$ cat config.mk
export PLATFORM = ihp-sg13g2
export DESIGN_NAME = lif_neuron
export DESIGN_NICKNAME = d
export VERILOG_FILES = /design/src/rtl/neuron_pkg.sv /design/src/rtl/post_delay_ctr.sv /design/src/rtl/lif_neuron.sv
export SDC_FILE = /design/constraint.sdc
export NUM_CORES = 1
export LEC_CHECK = 0
export ABC_CLOCK_PERIOD_IN_PS = 2250
export BUFFER_PORTS_ARGS = -buffer_cell sg13g2_buf_4
export CORE_UTILIZATION = 51
export DETAILED_ROUTE_END_ITERATION = 12
export GPL_TIMING_DRIVEN = 0
export PLACE_DENSITY = 0.75
export REMOVE_ABC_BUFFERS = 1
export SETUP_SLACK_MARGIN = 0.5
export SLEW_MARGIN = 15
export SYNTH_ARGS = -nofsm -noshare
export SYNTH_HDL_FRONTEND = slang
export SYNTH_SLANG_ARGS = --single-unit
$ cat constraint.sdc
create_clock -name clk -period 2.25 [get_ports clk]
set_input_delay 0.5625 -clock clk [delete_from_list [all_inputs] [get_ports clk]]
set_output_delay 0.5625 -clock clk [all_outputs]
set_load 0.02 [all_outputs]
$ cat src/rtl/neuron_pkg.sv
// neuron_pkg
// Shared types and constants for the leaky integrate-and-fire neuron slice.
//   neuronState_t   : neuron operating phase {INTEG, FIRE, REFRAC}
//   POST_DELAY_W    : width of the post-spike tWin delay counter
//   POST_DELAY_MAX  : saturation value of that counter (also its reset value)
package neuron_pkg;

   typedef enum logic [1:0] {
      INTEG  = 2'd0,
      FIRE   = 2'd1,
      REFRAC = 2'd2
   } neuronState_t;

   localparam int                POST_DELAY_W   = 4;
   localparam logic [POST_DELAY_W-1:0] POST_DELAY_MAX = 4'd15;

endpackage : neuron_pkg

$ cat src/rtl/post_delay_ctr.sv
// post_delay_ctr
// Saturating count of tWin ticks since the last output spike.
// Ports:
//   clk    in  : clock, rising edge
//   reset  in  : asynchronous active-low reset, forces count to POST_DELAY_MAX
//   clear  in  : zero the count (takes priority over tick)
//   tick   in  : one-cycle timing-window tick, increments the count
//   count  out : registered count, saturates at POST_DELAY_MAX
module post_delay_ctr
   import neuron_pkg::*;
(
   input  logic                    clk,
   input  logic                    reset,
   input  logic                    clear,
   input  logic                    tick,
   output logic [POST_DELAY_W-1:0] count
);

   logic [POST_DELAY_W-1:0] count_r;

   // Count register: clear beats tick so a tick coinciding with a spike still reads 0.
   always_ff @(posedge clk or negedge reset) begin
      if (!reset) begin
         count_r <= POST_DELAY_MAX;
      end else if (clear) begin
         count_r <= '0;
      end else if (tick && (count_r != POST_DELAY_MAX)) begin
         count_r <= count_r + 4'd1;
      end else begin
         count_r <= count_r;
      end
   end

   assign count = count_r;

endmodule : post_delay_ctr

$ cat src/rtl/lif_neuron.sv
// lif_neuron
// Leaky integrate-and-fire neuron. Integrates weighted synaptic current into a
// saturating membrane potential, emits a one-cycle spike when the threshold is
// reached, then holds a fixed refractory period during which input is ignored.
// Build option: define LIF_NEURON_LEAK_EN to enable the membrane leak
// (mem >> LEAK_SHIFT per cycle); without it the neuron is pure integrate-and-fire.
// Ports:
//   clk        in  : clock, rising edge
//   reset      in  : asynchronous active-low reset
//   synIn      in  : unsigned weighted synaptic current [WIDTH]
//   synValid   in  : integrate synIn this cycle
//   tWin       in  : one-cycle timing-window tick
//   postSpike  out : registered one-cycle spike (high only in FIRE)
//   postDelay  out : saturating tWin ticks since the last spike [4]
//   membrane   out : registered membrane potential [WIDTH]
module lif_neuron
   import neuron_pkg::*;
#(
   parameter int WIDTH      = 16,
   parameter int THRESH     = 100,
   parameter int LEAK_SHIFT = 4,
   parameter int REFRAC_CYC = 4
)
(
   input  logic                    clk,
   input  logic                    reset,
   input  logic [WIDTH-1:0]        synIn,
   input  logic                    synValid,
   input  logic                    tWin,
   output logic                    postSpike,
   output logic [POST_DELAY_W-1:0] postDelay,
   output logic [WIDTH-1:0]        membrane
);

`ifdef LIF_NEURON_LEAK_EN
   localparam bit LEAK_ON = 1'b1;
`else
   localparam bit LEAK_ON = 1'b0;
`endif

   localparam logic [WIDTH-1:0] THRESH_V    = WIDTH'(THRESH);
   localparam logic [3:0]       REFRAC_LOAD = 4'(REFRAC_CYC - 1);

   neuronState_t     state_r,     stateNext_s;
   logic [WIDTH-1:0] mem_r,       memNext_s;
   logic             postSpike_r, spikeNext_s;
   logic [3:0]       refCnt_r,    refNext_s;
   logic             clearDelay_s;

   logic [WIDTH-1:0] leak_s;
   logic [WIDTH-1:0] drained_s;
   logic [WIDTH:0]   sum_s;
   logic [WIDTH-1:0] integ_s;
   logic             crossed_s;

   // Integration datapath: leak never exceeds mem, so only the add can overflow.
   always_comb begin
      leak_s    = '0;
      drained_s = '0;
      sum_s     = '0;
      integ_s   = '0;
      crossed_s = 1'b0;
      if (LEAK_ON) begin
         leak_s = mem_r >> LEAK_SHIFT;
      end else begin
         leak_s = '0;
      end
      drained_s = mem_r - leak_s;
      if (synValid) begin
         sum_s = {1'b0, drained_s} + {1'b0, synIn};
      end else begin
         sum_s = {1'b0, drained_s};
      end
      if (sum_s[WIDTH]) begin
         integ_s = '1;
      end else begin
         integ_s = sum_s[WIDTH-1:0];
      end
      crossed_s = (integ_s >= THRESH_V);
   end

   // Next-state and next-register values for the neuron phase machine.
   always_comb begin
      stateNext_s  = state_r;
      memNext_s    = mem_r;
      spikeNext_s  = 1'b0;
      refNext_s    = refCnt_r;
      clearDelay_s = 1'b0;
      case (state_r)
         INTEG: begin
            if (crossed_s) begin
               stateNext_s  = FIRE;
               memNext_s    = '0;
               spikeNext_s  = 1'b1;
               clearDelay_s = 1'b1;
            end else begin
               memNext_s = integ_s;
            end
         end
         FIRE: begin
            // Keep the delay cleared through the whole spike cycle.
            stateNext_s  = REFRAC;
            memNext_s    = '0;
            refNext_s    = REFRAC_LOAD;
            clearDelay_s = 1'b1;
         end
         REFRAC: begin
            memNext_s = '0;
            if (refCnt_r == 4'd0) begin
               stateNext_s = INTEG;
            end else begin
               refNext_s = refCnt_r - 4'd1;
            end
         end
         default: begin
            stateNext_s = INTEG;
            memNext_s   = '0;
            refNext_s   = 4'd0;
         end
      endcase
   end

   // Phase, membrane, spike and refractory registers.
   always_ff @(posedge clk or negedge reset) begin
      if (!reset) begin
         state_r     <= INTEG;
         mem_r       <= '0;
         postSpike_r <= 1'b0;
         refCnt_r    <= 4'd0;
      end else begin
         state_r     <= stateNext_s;
         mem_r       <= memNext_s;
         postSpike_r <= spikeNext_s;
         refCnt_r    <= refNext_s;
      end
   end

   post_delay_ctr u_postDelay (
      .clk   (clk),
      .reset (reset),
      .clear (clearDelay_s),
      .tick  (tWin),
      .count (postDelay)
   );

   assign postSpike = postSpike_r;
   assign membrane  = mem_r;

endmodule : lif_neuron

Yosys cells after proc, flatten, opt, wreduce, memory -nomap -nowiden
Index checks and enable logic that the tools add are counted.
{ "classes": {"n_lt_le_gt_ge": 1, "reduce_logical": 6, "addsub": 3, "n_bitwise": 1, "eq_ne": 6, "n_mux": 14} }
{ "ops": {"columns": ["operator", "count"], "rows": [
  ["$mux 16", 3],
  ["$add 16x16->17", 1],
  ["$mux 17", 1],
  ["$ge 16x7->1 const B", 1],
  ["$mux 4", 3],
  ["$pmux 4 s3", 1],
  ["$ne 2x2->1 const B", 3],
  ["$pmux 2 s3", 1],
  ["$add 4x1->4 const B", 1],
  ["$logic_not 4->1", 1],
  ["$mux 2", 2],
  ["$ne 4x4->1 const B", 1],
  ["$reduce_and 2->1", 2],
  ["$sub 4x1->4 const B", 1],
  ["$eq 2x1->1 const B", 1],
  ["$eq 2x2->1 const B", 1],
  ["$logic_not 2->1", 1],
  ["$mux 1", 2],
  ["$pmux 1 s2", 1],
  ["$reduce_bool 2->1", 1],
  ["$logic_and 1x1->1", 1],
  ["$not 1->1", 1]
]} }
{ "word_totals": {"register_bits": 27, "word_cells": 36, "out_inout_bits": 21, "inputBits": 20} }

Logic depth before layout (Yosys ltp)
Gate-level depths: netlist of run 1.
{ "depth": {"depth_word": 7, "ltp_mapped": 11, "mapped_depth_nobuf": 8} }

Cells and area by module
Synthesis of run 1 repeated with hierarchy kept, for this count alone.
{ "unflattened": {"hier_cells": 189, "hier_area_um2": 2465.7} }
{ "modules_own_cells": {"columns": ["module", "n_inst", "cells_per_inst", "area_per_inst_um2", "seq_area_each_um2"], "rows": [
  ["lif_neuron", 1, 165, 2090.2, 685.8],
  ["post_delay_ctr", 1, 24, 375.6, 196.0]
]} }

Least setup slack after synthesis of run 1
Ideal clock, no wire load.
{ "synth_timing": {"path_kind": "input to register", "startpoint": "input synIn[2]", "endpoint": "register mem_r[5] (netlist: membrane[5])", "arrival_time_ps": 1848, "slack_ps": 264, "n_path_buf": 2, "t_required_ps": 2112, "cell_stages": 10, "setup_ps": 138, "cell_sequence": "or2_1 > a221oi_1 > and2_2 > o21ai_1 > a221oi_1 > buf_2 > o21ai_1 > or3_1 > buf_4 > a221oi_1"} }
{ "synth_between": {"elab_chain_len": 6} }
{ "synth_rtl": {"columns": ["element", "line_no", "rtl"], "rows": [
  ["start, declared", "lif_neuron.sv:27", "input logic [WIDTH-1:0] synIn,"],
  ["$add 16x16->17 *", "lif_neuron.sv:70", "sum_s = {1'b0, drained_s} + {1'b0, synIn};"],
  ["$mux 17 *", "lif_neuron.sv:69", "if (synValid) begin"],
  ["$mux 16 *", "lif_neuron.sv:74", "if (sum_s[WIDTH]) begin"],
  ["$ge 16x7->1", "lif_neuron.sv:79", "crossed_s = (integ_s >= THRESH_V);"],
  ["$mux 16 *", "lif_neuron.sv:91", "if (crossed_s) begin"],
  ["$mux 16 *", "lif_neuron.sv:89", "case (state_r)"],
  ["via memNext_s[5]", "lif_neuron.sv:45", "logic [WIDTH-1:0] mem_r, memNext_s;"],
  ["end signal, assigned", "lif_neuron.sv:132", "mem_r <= memNext_s;"],
  ["end, declared", "lif_neuron.sv:45", null]
]} }
Mark *: on every way through the listed nets, which the timed path passes. The rest lies on a longest branch.
A chain may end at the register's enable or synchronous reset.

Worst setup path in the final report of run 1
{ "layout_timing": {"startpoint": "input synIn[2]", "endpoint": "register mem_r[1] (netlist: membrane[1])"} }
Same word-level chain as after synthesis.

==> flow_metrics.env, run 1 <==
export IMPL_drive_above_1_share=0.1910
export IMPL_dieArea_um2=13240
export IMPL_synthFlopType="dfrbpq_1"
export IMPL_ff_latch_area_um2=881.8
export IMPL_wl_metal2_mm=3.867
export IMPL_dr_pass1_iters=4
export IMPL_cp_top_family="simple AND/OR/NAND/NOR gates"
export IMPL_cts_sinks=18
export IMPL_fillers=336
export IMPL_clock_skew_ns=0.001272
export IMPL_gp_congestion=0.5388
export IMPL_drtIter0Drc=167
export IMPL_layout_nets=355
export IMPL_endpoint_kind="register"
export IMPL_max_freq_mhz=530.9
export IMPL_dr_wl_metal4_um=320
export IMPL_cts_tree="built"
export IMPL_wl_metal3_mm=3.197
export IMPL_drv_fanout=0
export IMPL_setup_viol=0
export IMPL_hold_ws_ns=0.3159
export IMPL_io_buffers=31
export IMPL_core_rowCount=20
export IMPL_max_stage_delay_ns=0.18
export IMPL_rsz0062_at_grt="yes"
export IMPL_num_io_pins=41
export IMPL_internal_power_mw=0.8797
export IMPL_vias_per_cell=6.167
export IMPL_grt_overflow=0
export IMPL_core_area_um2=6024
export IMPL_final_cell_mix="buf_4, nor2_1, buf_1"
export IMPL_grt_usage=0.08055
export IMPL_power_frac_seq=0.461
export IMPL_synth_area_um2=3270
export IMPL_cp_arrival_ns=1.94
export IMPL_synth_seq_cells=18
export IMPL_report_final_slew_viol_count=0
export IMPL_yosysWarnings=1
export IMPL_crit_chain="buf_16, buf_1, and2_1, a221oi_1, buf_2, and2_2, nor4_1, a221oi_1, buf_2, buf_8, and2_2, or3_2, buf_2, a21oi_1"
export IMPL_cts_max_level=2
export IMPL_synth_top_area_frac=0.2697
export IMPL_worstSkewPairLatency_ns=0.18
export IMPL_grt_pass1_wl_mm=12.20
export IMPL_antenna_cells=0
export IMPL_via_count=2066
export IMPL_root_buffer="buf_4"
export IMPL_dpl_hpwl_mm=5.516
export IMPL_fin_setup_tns_ns=0
export IMPL_switchingPower_mw=0.4143
export IMPL_cts_buffer_depth=2
export IMPL_syn_inst=269
export IMPL_hp_class="reg2reg"
export IMPL_hold_buffers=0
export IMPL_clkPwrFrac=0.119
export IMPL_layout_commonest_cell="buf_4"
export IMPL_antenna_found_initial=0
export IMPL_combPwrFrac=0.420
export IMPL_die_w_um=115.1
export IMPL_yosysUniqueCellTypes=33
export IMPL_routedWlPerCell_um=22.04
export IMPL_p_leak_nw=138.4
export IMPL_cpMostUsedCell="buf_2"
export IMPL_clkTransAtPathRegs_ns=0.04
export IMPL_syn_avg_cell_area_um2=12.15
export IMPL_multi_input_area_um2=2143
export IMPL_crit_fanout=4
export IMPL_die_h_um=115.1
export IMPL_highest_layer="Metal4"
export IMPL_finalHoldViolCount=0
export IMPL_drc=0
export IMPL_final_antenna_net_count=0
export IMPL_p_sw_frac=0.3201
export IMPL_grt_max_degree=9
export IMPL_synth_seq_area_share=0.2697
export IMPL_ys_top_cells_by_area="dfrbpq_1, a21oi_1, nor2_1, a21o_1, o21ai_1"
export IMPL_tightest_slew_ns=0.2604
export IMPL_max_slew_margin=0.8961
export IMPL_reg2reg_slack_ns=0.44
export IMPL_wl_mm=7.385
export IMPL_outcome="completed"
export IMPL_start_util=0.5428
export IMPL_crit_slowest_cell="or3_2"
export IMPL_powerDensity_nw_per_um2=313.9
export IMPL_first_global_vias=2062
export IMPL_start_kind="primary input"
export IMPL_cap_violations=0
export IMPL_area_growth_pct=26.08
export IMPL_ir_drop_mv=4.869
export IMPL_cp_required_ns=2.31
export IMPL_critical_path_buf_inv_count=6
export IMPL_cts_made_buffers=5
export IMPL_synth_top_cell_by_area="dfrbpq_1"
export IMPL_min_period_ns=1.884
export IMPL_crit_type="in2reg"
export IMPL_n_tap_cell=0
export IMPL_finalCritPeriodShare=0.8371
## sequential cells by signal, summed over array words and instances (netlist names)
| name | count |
|---|---|
| u_postDelay.count | 4 |
| postSpike | 1 |
| refCnt_r | 4 |
| state_r | 2 |
| membrane | 7 |
## synthesized netlist by cell type, drive strengths merged, types with 2 or more instances
library cell / n
buf: 22
dfrbpq: 18
nor3: 14
or2: 9
nor4: 7
and2: 13
a22oi: 5
xnor2: 2
o21ai: 21
a221oi: 10
xor2: 2
and4: 2
or3: 3
a21oi: 25
a21o: 15
nand3: 8
and3: 5
nor2b: 2
nand2b: 9
nand4: 9
nor2: 28
inv: 17
nand2: 18
or4: 3
## per-layer routing
layer	global-route usage	vias up
Metal1	-	1093
Metal2	0.2089	911
Metal3	0.1226	62
Metal4	0.001099	0
Metal5	0	-
## kinds of logic after synthesis
group,synth area share
xor gates and xnor gates,0.01776
muxes,0.005550
buffers and inverters,0.08991
other,0.002220
AOI/OAI and AO/OA,0.2469
and+or+nand+nor,0.3679
DFF,0.2697
## through the flow
stage	util	std cells	worst slack [ns]	total power, mW	cell area (µm²)
after global routing	0.6843	335	0.2723	1.383	4122
after floorplan	-	255	0.1053	0.9087	3126
after detailed placement	0.6142	303	-0.3373	1.089	3700
after CTS	0.6726	330	0.4107	1.277	4052
final	0.6843	335	0.3665	1.294	4122
after global placement	0.5937	286	-0.3636	1.066	3576
## layout make-up
| cell class | instances | area share |
|---|---|---|
| Sequential cell | 18 | 0.2139 |
| Clock buffer | 5 | 0.01761 |
| Inverter | 17 | 0.02245 |
| Multi-Input combinational cell | 211 | 0.5198 |
| Tie cell | 9 | 0.01585 |
| Timing Repair Buffer | 73 | 0.2077 |
| Clock inverter | 2 | 0.002641 |
## worst reg2reg max path: cells and delay by family, from the launching register on
kind | cells | stage delay (ns)
buffers and inverters | 6 | 0.72
flip-flops | 1 | 0.17
AO/OA/AOI/OAI | 4 | 0.40
AND/OR/NAND/NOR | 3 | 0.39
## power by group through the flow
| stage | clock (mW) | sequential (mW) | combinational [mW] |
|---|---|---|---|
| final | 0.154 | 0.597 | 0.543 |
| after global routing | 0.174 | 0.606 | 0.603 |
| after global placement | 0 | 0.623 | 0.444 |
| after CTS | 0.157 | 0.597 | 0.524 |
| after detailed placement | 0 | 0.600 | 0.488 |
| after floorplan | 0 | 0.617 | 0.292 |
## what timing repair did
action                     in CTS  in global routing
pin swaps                      16                 10
setup endpoints to repair      13                 13
setup buffers                  20                  5
gates resized for setup        14                  7
## worst paths after layout
path / end / cells past startpoint / startpoint
hold reg to reg: refCnt_r[3] / 2 / refCnt_r[3]
min in group asynchronous: u_postDelay.count[3] / 2 / reset
setup / recovery: membrane[1] / 14 / synIn[2]
max in group asynchronous: u_postDelay.count[0] / 3 / reset
setup reg to reg: membrane[1] / 13 / membrane[4]
hold / removal: refCnt_r[3] / 2 / refCnt_r[3]
Note: power is estimated with default switching activity, not from simulation.
==> inputs of run 2 (changes only) <==
ABC_AREA = 1   (was default)
ABC_CLOCK_PERIOD_IN_PS = 1700   (was 2250)
CORE_UTILIZATION = 45   (was 51)
PLACE_DENSITY = 0.76   (was 0.75)
clock period = 1.7 ns   (was 2.25 ns; I/O delays follow)
==> flow_metrics.env, run 2 <==
export IMPL_setup_viol=13
export IMPL_yosysWarnings=1
export IMPL_reg2reg_to="membrane[1]"
export IMPL_core_area_um2=4318
export IMPL_finalCritPeriodShare=1.096
export IMPL_synth_compound_area_frac=0.09514
export IMPL_synth_comb_area_leader="simple AND/OR/NAND/NOR gates"
export IMPL_crit_fanout=2
export IMPL_worstSkewPairLatency_ns=0.18
export IMPL_violations="negative setup slack"
export IMPL_cts_max_level=2
export IMPL_r2r_cells=21
export IMPL_ir_drop_mv=5.423
export IMPL_gp_congestion=0.5239
export IMPL_p_leak_nw=103.7
export IMPL_drv_fanout=0
export IMPL_report_final_slew_viol_count=0
export IMPL_start_kind="primary input"
export IMPL_cap_violations=0
export IMPL_min_period_ns=1.864
export IMPL_hp_class="reg2reg"
export IMPL_largest_reg_flops=7
export IMPL_finalHoldViolCount=0
export IMPL_drive_above_1_share=0.2713
export IMPL_max_freq_mhz=536.5
export IMPL_synthFlopType="dfrbpq_1"
export IMPL_cp_startpoint="synIn[0]"
export IMPL_endpoint_kind="register"
export IMPL_vias_per_cell=5.389
export IMPL_n_tap_cell=0
export IMPL_num_io_pins=41
export IMPL_grt_overflow=0
export IMPL_crit_type="in2reg"
export IMPL_cts_buffer_depth=2
export IMPL_synth_top_area_frac=0.4282
export IMPL_dieArea_um2=10540
export IMPL_cp_arrival_ns=1.92
export IMPL_drc=0
export IMPL_min_path_cells=2
export IMPL_cp_required_ns=1.75
export IMPL_antenna_found_initial=0
export IMPL_r2r_start="membrane[0]"
export IMPL_fin_setup_tns_ns=-1.215
export IMPL_rsz0062_at_grt="yes"
export IMPL_cts_sinks=18
export IMPL_die_w_um=102.7
export IMPL_final_setup_worst_slack_ns=-0.1638
export IMPL_via_count=1331
export IMPL_cts_made_buffers=5
export IMPL_area_growth_pct=50.57
export IMPL_grt_max_degree=9
export IMPL_io_buffers=31
export IMPL_synth_seq_cells=18
export IMPL_dr_pass1_iters=4
export IMPL_grt_pass1_wl_mm=8.373
export IMPL_core_rowCount=17
export IMPL_start_util=0.4769
export IMPL_yosysUniqueCellTypes=25
export IMPL_yosysMostFrequentCell="nand2_1"
export IMPL_clock_skew_ns=0.003073
export IMPL_final_cell_mix="buf_1, buf_4, dfrbpq_1"
export IMPL_die_h_um=102.7
export IMPL_dpl_hpwl_mm=3.297
export IMPL_dp_cells=182
export IMPL_final_cells=247
export IMPL_yosys_area_share_simple=0.3119
export IMPL_syn_inst=151
export IMPL_drtIter0Drc=98
export IMPL_antenna_cells=0
export IMPL_layout_commonest_cell="buf_1"
export IMPL_final_antenna_net_count=0
export IMPL_routedWlPerCell_um=21.17
export IMPL_tightest_slew_ns=0.2269
export IMPL_ys_top_cells_by_count="nand2_1, dfrbpq_1, inv_1"
export IMPL_syn_avg_cell_area_um2=13.64
export IMPL_max_slew_margin=0.9095
export IMPL_cts_tree="built"
export IMPL_first_global_vias=1331
export IMPL_powerDensity_nw_per_um2=475.7
export IMPL_outcome="finished with violations"
export IMPL_root_buffer="buf_2"
export IMPL_muxShareOfSynthArea=0
export IMPL_synth_top_cell_by_area="dfrbpq_1"
export IMPL_synth_seq_area_share=0.4282
export IMPL_synth_area_um2=2059
export IMPL_clkTransAtPathRegs_ns=0.05
export IMPL_reg2reg_slack_ns=-0.13
export IMPL_synth_xor_area_frac=0.07753
export IMPL_layout_nets=267
export IMPL_wl_mm=5.228
export IMPL_grt_usage=0.07150
export IMPL_crit_end="membrane[1]"
export IMPL_ys_top_cells_by_area="dfrbpq_1, nand2_1, nor2_1, o21ai_1, nand2_2"
[run 2: cell count changes in the layout (fill, tap and decap cells not counted), sizes merged, moves of 12 or more]
cell,change
a21o,-14
a21oi,-17
and2,-13
buf,+18
nor2,-12
[run 2: what timing repair did]
item | CTS | global route
pin swaps | 7 | 7
resized for setup | 8 | 13
hold buffers | 0 | 0
setup endpoints to repair | 13 | 13
setup buffers | 54 | 4
[run 2: critical path, stage by stage]
cell and delay (ns):
buf_16 0.05, nand2_2 0.05, buf_1 0.07, buf_1 0.07, buf_1 0.07, buf_2 0.08
buf_2 0.07, buf_2 0.07, buf_2 0.07, buf_1 0.07, buf_1 0.06, buf_1 0.06
buf_1 0.06, buf_1 0.06, buf_1 0.07, buf_2 0.07, buf_1 0.06, buf_1 0.07
buf_1 0.08, xnor2_1 0.10, nor2_2 0.05, nor3_2 0.09
[run 2: kinds of logic (layout without fill, tap and decap cells)]
| logic type | Yosys count | in the layout |
|---|---|---|
| and+or+nand+nor | 73 | 73 |
| buffers and inverters | 27 | 115 |
| AOI/OAI and AO/OA | 21 | 21 |
| DFF | 18 | 18 |
| xor gates and xnor gates | 11 | 11 |
| other | 1 | 9 |
[run 2: how the worst min path moves through the flow]
stage | startpoint | slack (ns) | end
detailed placement | refCnt_r[3] | 0.27 | refCnt_r[3]
floorplan | refCnt_r[3] | 0.26 | refCnt_r[3]
global route | refCnt_r[3] | 0.31 | refCnt_r[3]
CTS | refCnt_r[3] | 0.29 | refCnt_r[3]
global placement | refCnt_r[3] | 0.27 | refCnt_r[3]
finish | refCnt_r[3] | 0.29 | refCnt_r[3]
[run 2: per-layer routing]
metal,global-route usage,wire length [µm]
Metal2,0.2097,2791
Metal3,0.08731,1936
Metal4,0.007425,500
Metal5,0,0
[run 2: layout make-up]
cell class,instances,area [µm²]
fill,190,1217
clock buffer,5,45.36
tie,9,65.32
timing repair buffer,91,967.1
sequential,18,881.8
inverter,17,96.16
clock inverter,2,10.89
multi-input combinational,105,1034
[run 2: power breakdown]
group / switching [mW] / total (mW) / internal, mW
logic: 0.311 / 0.562 / 0.251
clock network: 0.0870 / 0.149 / 0.0619
registers: 0.0536 / 0.764 / 0.710
[run 2: per-stage QoR]
step | hold slack [ns] | instance area, µm² | power (mW) | util | worst slack, ns
finish | 0.2893 | 3101 | 1.475 | 0.7181 | -0.1638
global route | 0.3132 | 3101 | 1.569 | 0.7181 | -0.3073
CTS | 0.2909 | 3034 | 1.436 | 0.7025 | 0.005142
detailed placement | 0.2736 | 2502 | 1.213 | 0.5794 | -0.3503
global placement | 0.2653 | 2488 | 1.194 | 0.5761 | -0.3522
floorplan | 0.2571 | 2038 | 1.048 | - | -0.04925
==> inputs of run 3 (changes only) <==
ABC_AREA = default   (was 1)
CORE_UTILIZATION = 50   (was 45)
PLACE_DENSITY = 0.77   (was 0.76)
==> flow_metrics.env, run 3 (synthesized netlist as in run 1, its figures left out) <==
export IMPL_cap_violations=0
export IMPL_cp_required_ns=1.74
export IMPL_cp_startpoint="synIn[2]"
export IMPL_cp_top_family="simple AND/OR/NAND/NOR gates"
export IMPL_max_slew_margin=0.8845
export IMPL_tightest_slew_ns=0.2895
export IMPL_finalHoldViolCount=0
export IMPL_grt_util_metal3=0.1107
export IMPL_largest_reg_flops=7
export IMPL_crit_type="in2reg"
export IMPL_report_final_slew_viol_count=0
export IMPL_ir_drop_mv=3.223
export IMPL_crit_fanout=5
export IMPL_p_leak_nw=160.5
export IMPL_cts_buffer_depth=2
export IMPL_io_buffers=31
export IMPL_crit_chain="buf_16, or2_1, a221oi_1, buf_2, buf_2, nand2_2, nand2_2, a221oi_1, buf_2, buf_4, buf_8, and2_1, or3_2, a221oi_1"
export IMPL_area_growth_pct=27.69
export IMPL_num_io_pins=41
export IMPL_hold_ws_ns=0.2940
export IMPL_violations="negative setup slack"
export IMPL_gp_congestion=0.4714
export IMPL_globalRoutemetal4Util=0.001405
export IMPL_final_cell_mix="buf_4, nor2_1, buf_1"
export IMPL_cts_tree="built"
export IMPL_via_count=2196
export IMPL_layout_nets=359
export IMPL_vias_per_cell=6.478
export IMPL_min_period_ns=1.888
export IMPL_cts_made_buffers=5
export IMPL_critical_path_buf_inv_count=6
export IMPL_grt_overflow=0
export IMPL_antenna_cells=0
export IMPL_core_rowCount=21
export IMPL_final_antenna_net_count=0
export IMPL_outcome="finished with violations"
export IMPL_routedWlPerCell_um=23.13
export IMPL_finalCritPeriodShare=1.111
export IMPL_drv_fanout=0
export IMPL_p_total_mw=1.736
export IMPL_final_setup_worst_slack_ns=-0.1879
export IMPL_antenna_found_initial=0
export IMPL_cts_max_level=2
export IMPL_crit_slowest_cell="or3_2"
export IMPL_wl_mm=7.842
export IMPL_core_area_um2=6363
export IMPL_clock_skew_ns=0.002425
export IMPL_use_metal2=0.2115
export IMPL_grt_usage=0.07747
export IMPL_drtIter0Drc=125
export IMPL_dp_slack_ns=-0.7524
export IMPL_first_global_vias=2048
export IMPL_start_util=0.5138
export IMPL_worstSkewPairLatency_ns=0.18
export IMPL_dr_pass1_iters=4
export IMPL_setup_viol=13
export IMPL_dpl_hpwl_mm=5.684
export IMPL_max_freq_mhz=529.7
export IMPL_hp_class="reg2reg"
export IMPL_rsz0062_at_grt="yes"
export IMPL_layout_commonest_cell="buf_4"
export IMPL_drc=0
export IMPL_start_kind="primary input"
export IMPL_hold_buffers=0
export IMPL_endpoint_kind="register"
export IMPL_clkTransAtPathRegs_ns=0.04
export IMPL_fin_setup_tns_ns=-1.583
export IMPL_min_from="refCnt_r[3]"
export IMPL_die_h_um=115.9
export IMPL_dieArea_um2=13420
export IMPL_fillers=346
export IMPL_n_tap_cell=0
export IMPL_grt_pass1_wl_mm=12.42
export IMPL_max_stage_delay_ns=0.22
export IMPL_cts_sinks=18
export IMPL_grt_busiest_layer="Metal2"
export IMPL_root_buffer="buf_4"
export IMPL_grt_max_degree=9
export IMPL_cp_arrival_ns=1.92
export IMPL_r2r_start="membrane[2]"
export IMPL_die_w_um=115.9
export IMPL_powerDensity_nw_per_um2=415.8
export IMPL_drive_above_1_share=0.1976
==> run 3: cell types whose count changed in the layout (fill, tap and decap cells not counted), sizes merged, moves of 8 or more <==
cell / change
a21o: +14
a21oi: +17
a221oi: +10
and2: +13
buf: -14
nand2: -10
nor2: +12
nor3: +10
o21ai: +10
or2: +8
==> run 3: layout make-up <==
type	count	area, µm²	share of cell area
flip-flops and latches	18	883.6	0.2116
clock inverters	2	10.89	0.002608
inverters	17	94.35	0.02260
tie cells	9	65.32	0.01565
multi-input cells	211	2117	0.5072
clock buffers	5	72.58	0.01738
repair buffers	77	930.8	0.2229
==> run 3: worst paths after layout <==
| kind | endpoint | slack [ns] | cells past startpoint |
|---|---|---|---|
| max | membrane[5] | -0.19 | 14 |
| min | refCnt_r[3] | 0.29 | 2 |
| max reg2reg | membrane[5] | -0.18 | 14 |
| min reg2reg | refCnt_r[3] | 0.29 | 2 |
| max in group asynchronous | refCnt_r[0] | 0.72 | 3 |
| min in group asynchronous | u_postDelay.count[2] | 0.42 | 1 |
==> run 3: worst reg2reg max path, stage delays in order (launching register included) <==
cell	delay [ns]
dfrbpq_2	0.20
buf_8	0.08
or2_1	0.12
a221oi_1	0.15
buf_2	0.12
buf_2	0.08
nand2_2	0.09
nand2_2	0.05
a221oi_1	0.08
buf_2	0.12
buf_4	0.08
buf_8	0.07
and2_1	0.08
or3_2	0.22
a221oi_1	0.17
==> run 3: repair_timing <==
action | 4_1_cts | 5_1_grt
resized for setup | 20 | 9
setup buffers | 16 | 14
setup endpoints to repair | 15 | 16
pin swaps | 17 | 13
==> run 3: routing by layer <==
metal / vias to the layer above / wire length [µm]
Metal1: 1101 / -
Metal2: 982 / 4110
Metal3: 110 / 3137
Metal4: 3 / 573
Metal5: - / 20
==> run 3: power by group <==
group	switching, mW	internal, mW	total [mW]
sequential	0.0597	0.729	0.788
combinational	0.399	0.339	0.738
clock	0.0982	0.111	0.210
total	0.557	1.18	1.74
==> run 3: metrics by stage <==
stage | area, µm² | utilization | instances
after global routing | 4175 | 0.6561 | 339
after floorplan | 3126 | - | 255
after detailed placement | 3692 | 0.5803 | 302
after CTS | 4010 | 0.6302 | 325
after global placement | 3576 | 0.5620 | 286
final | 4175 | 0.6561 | 339
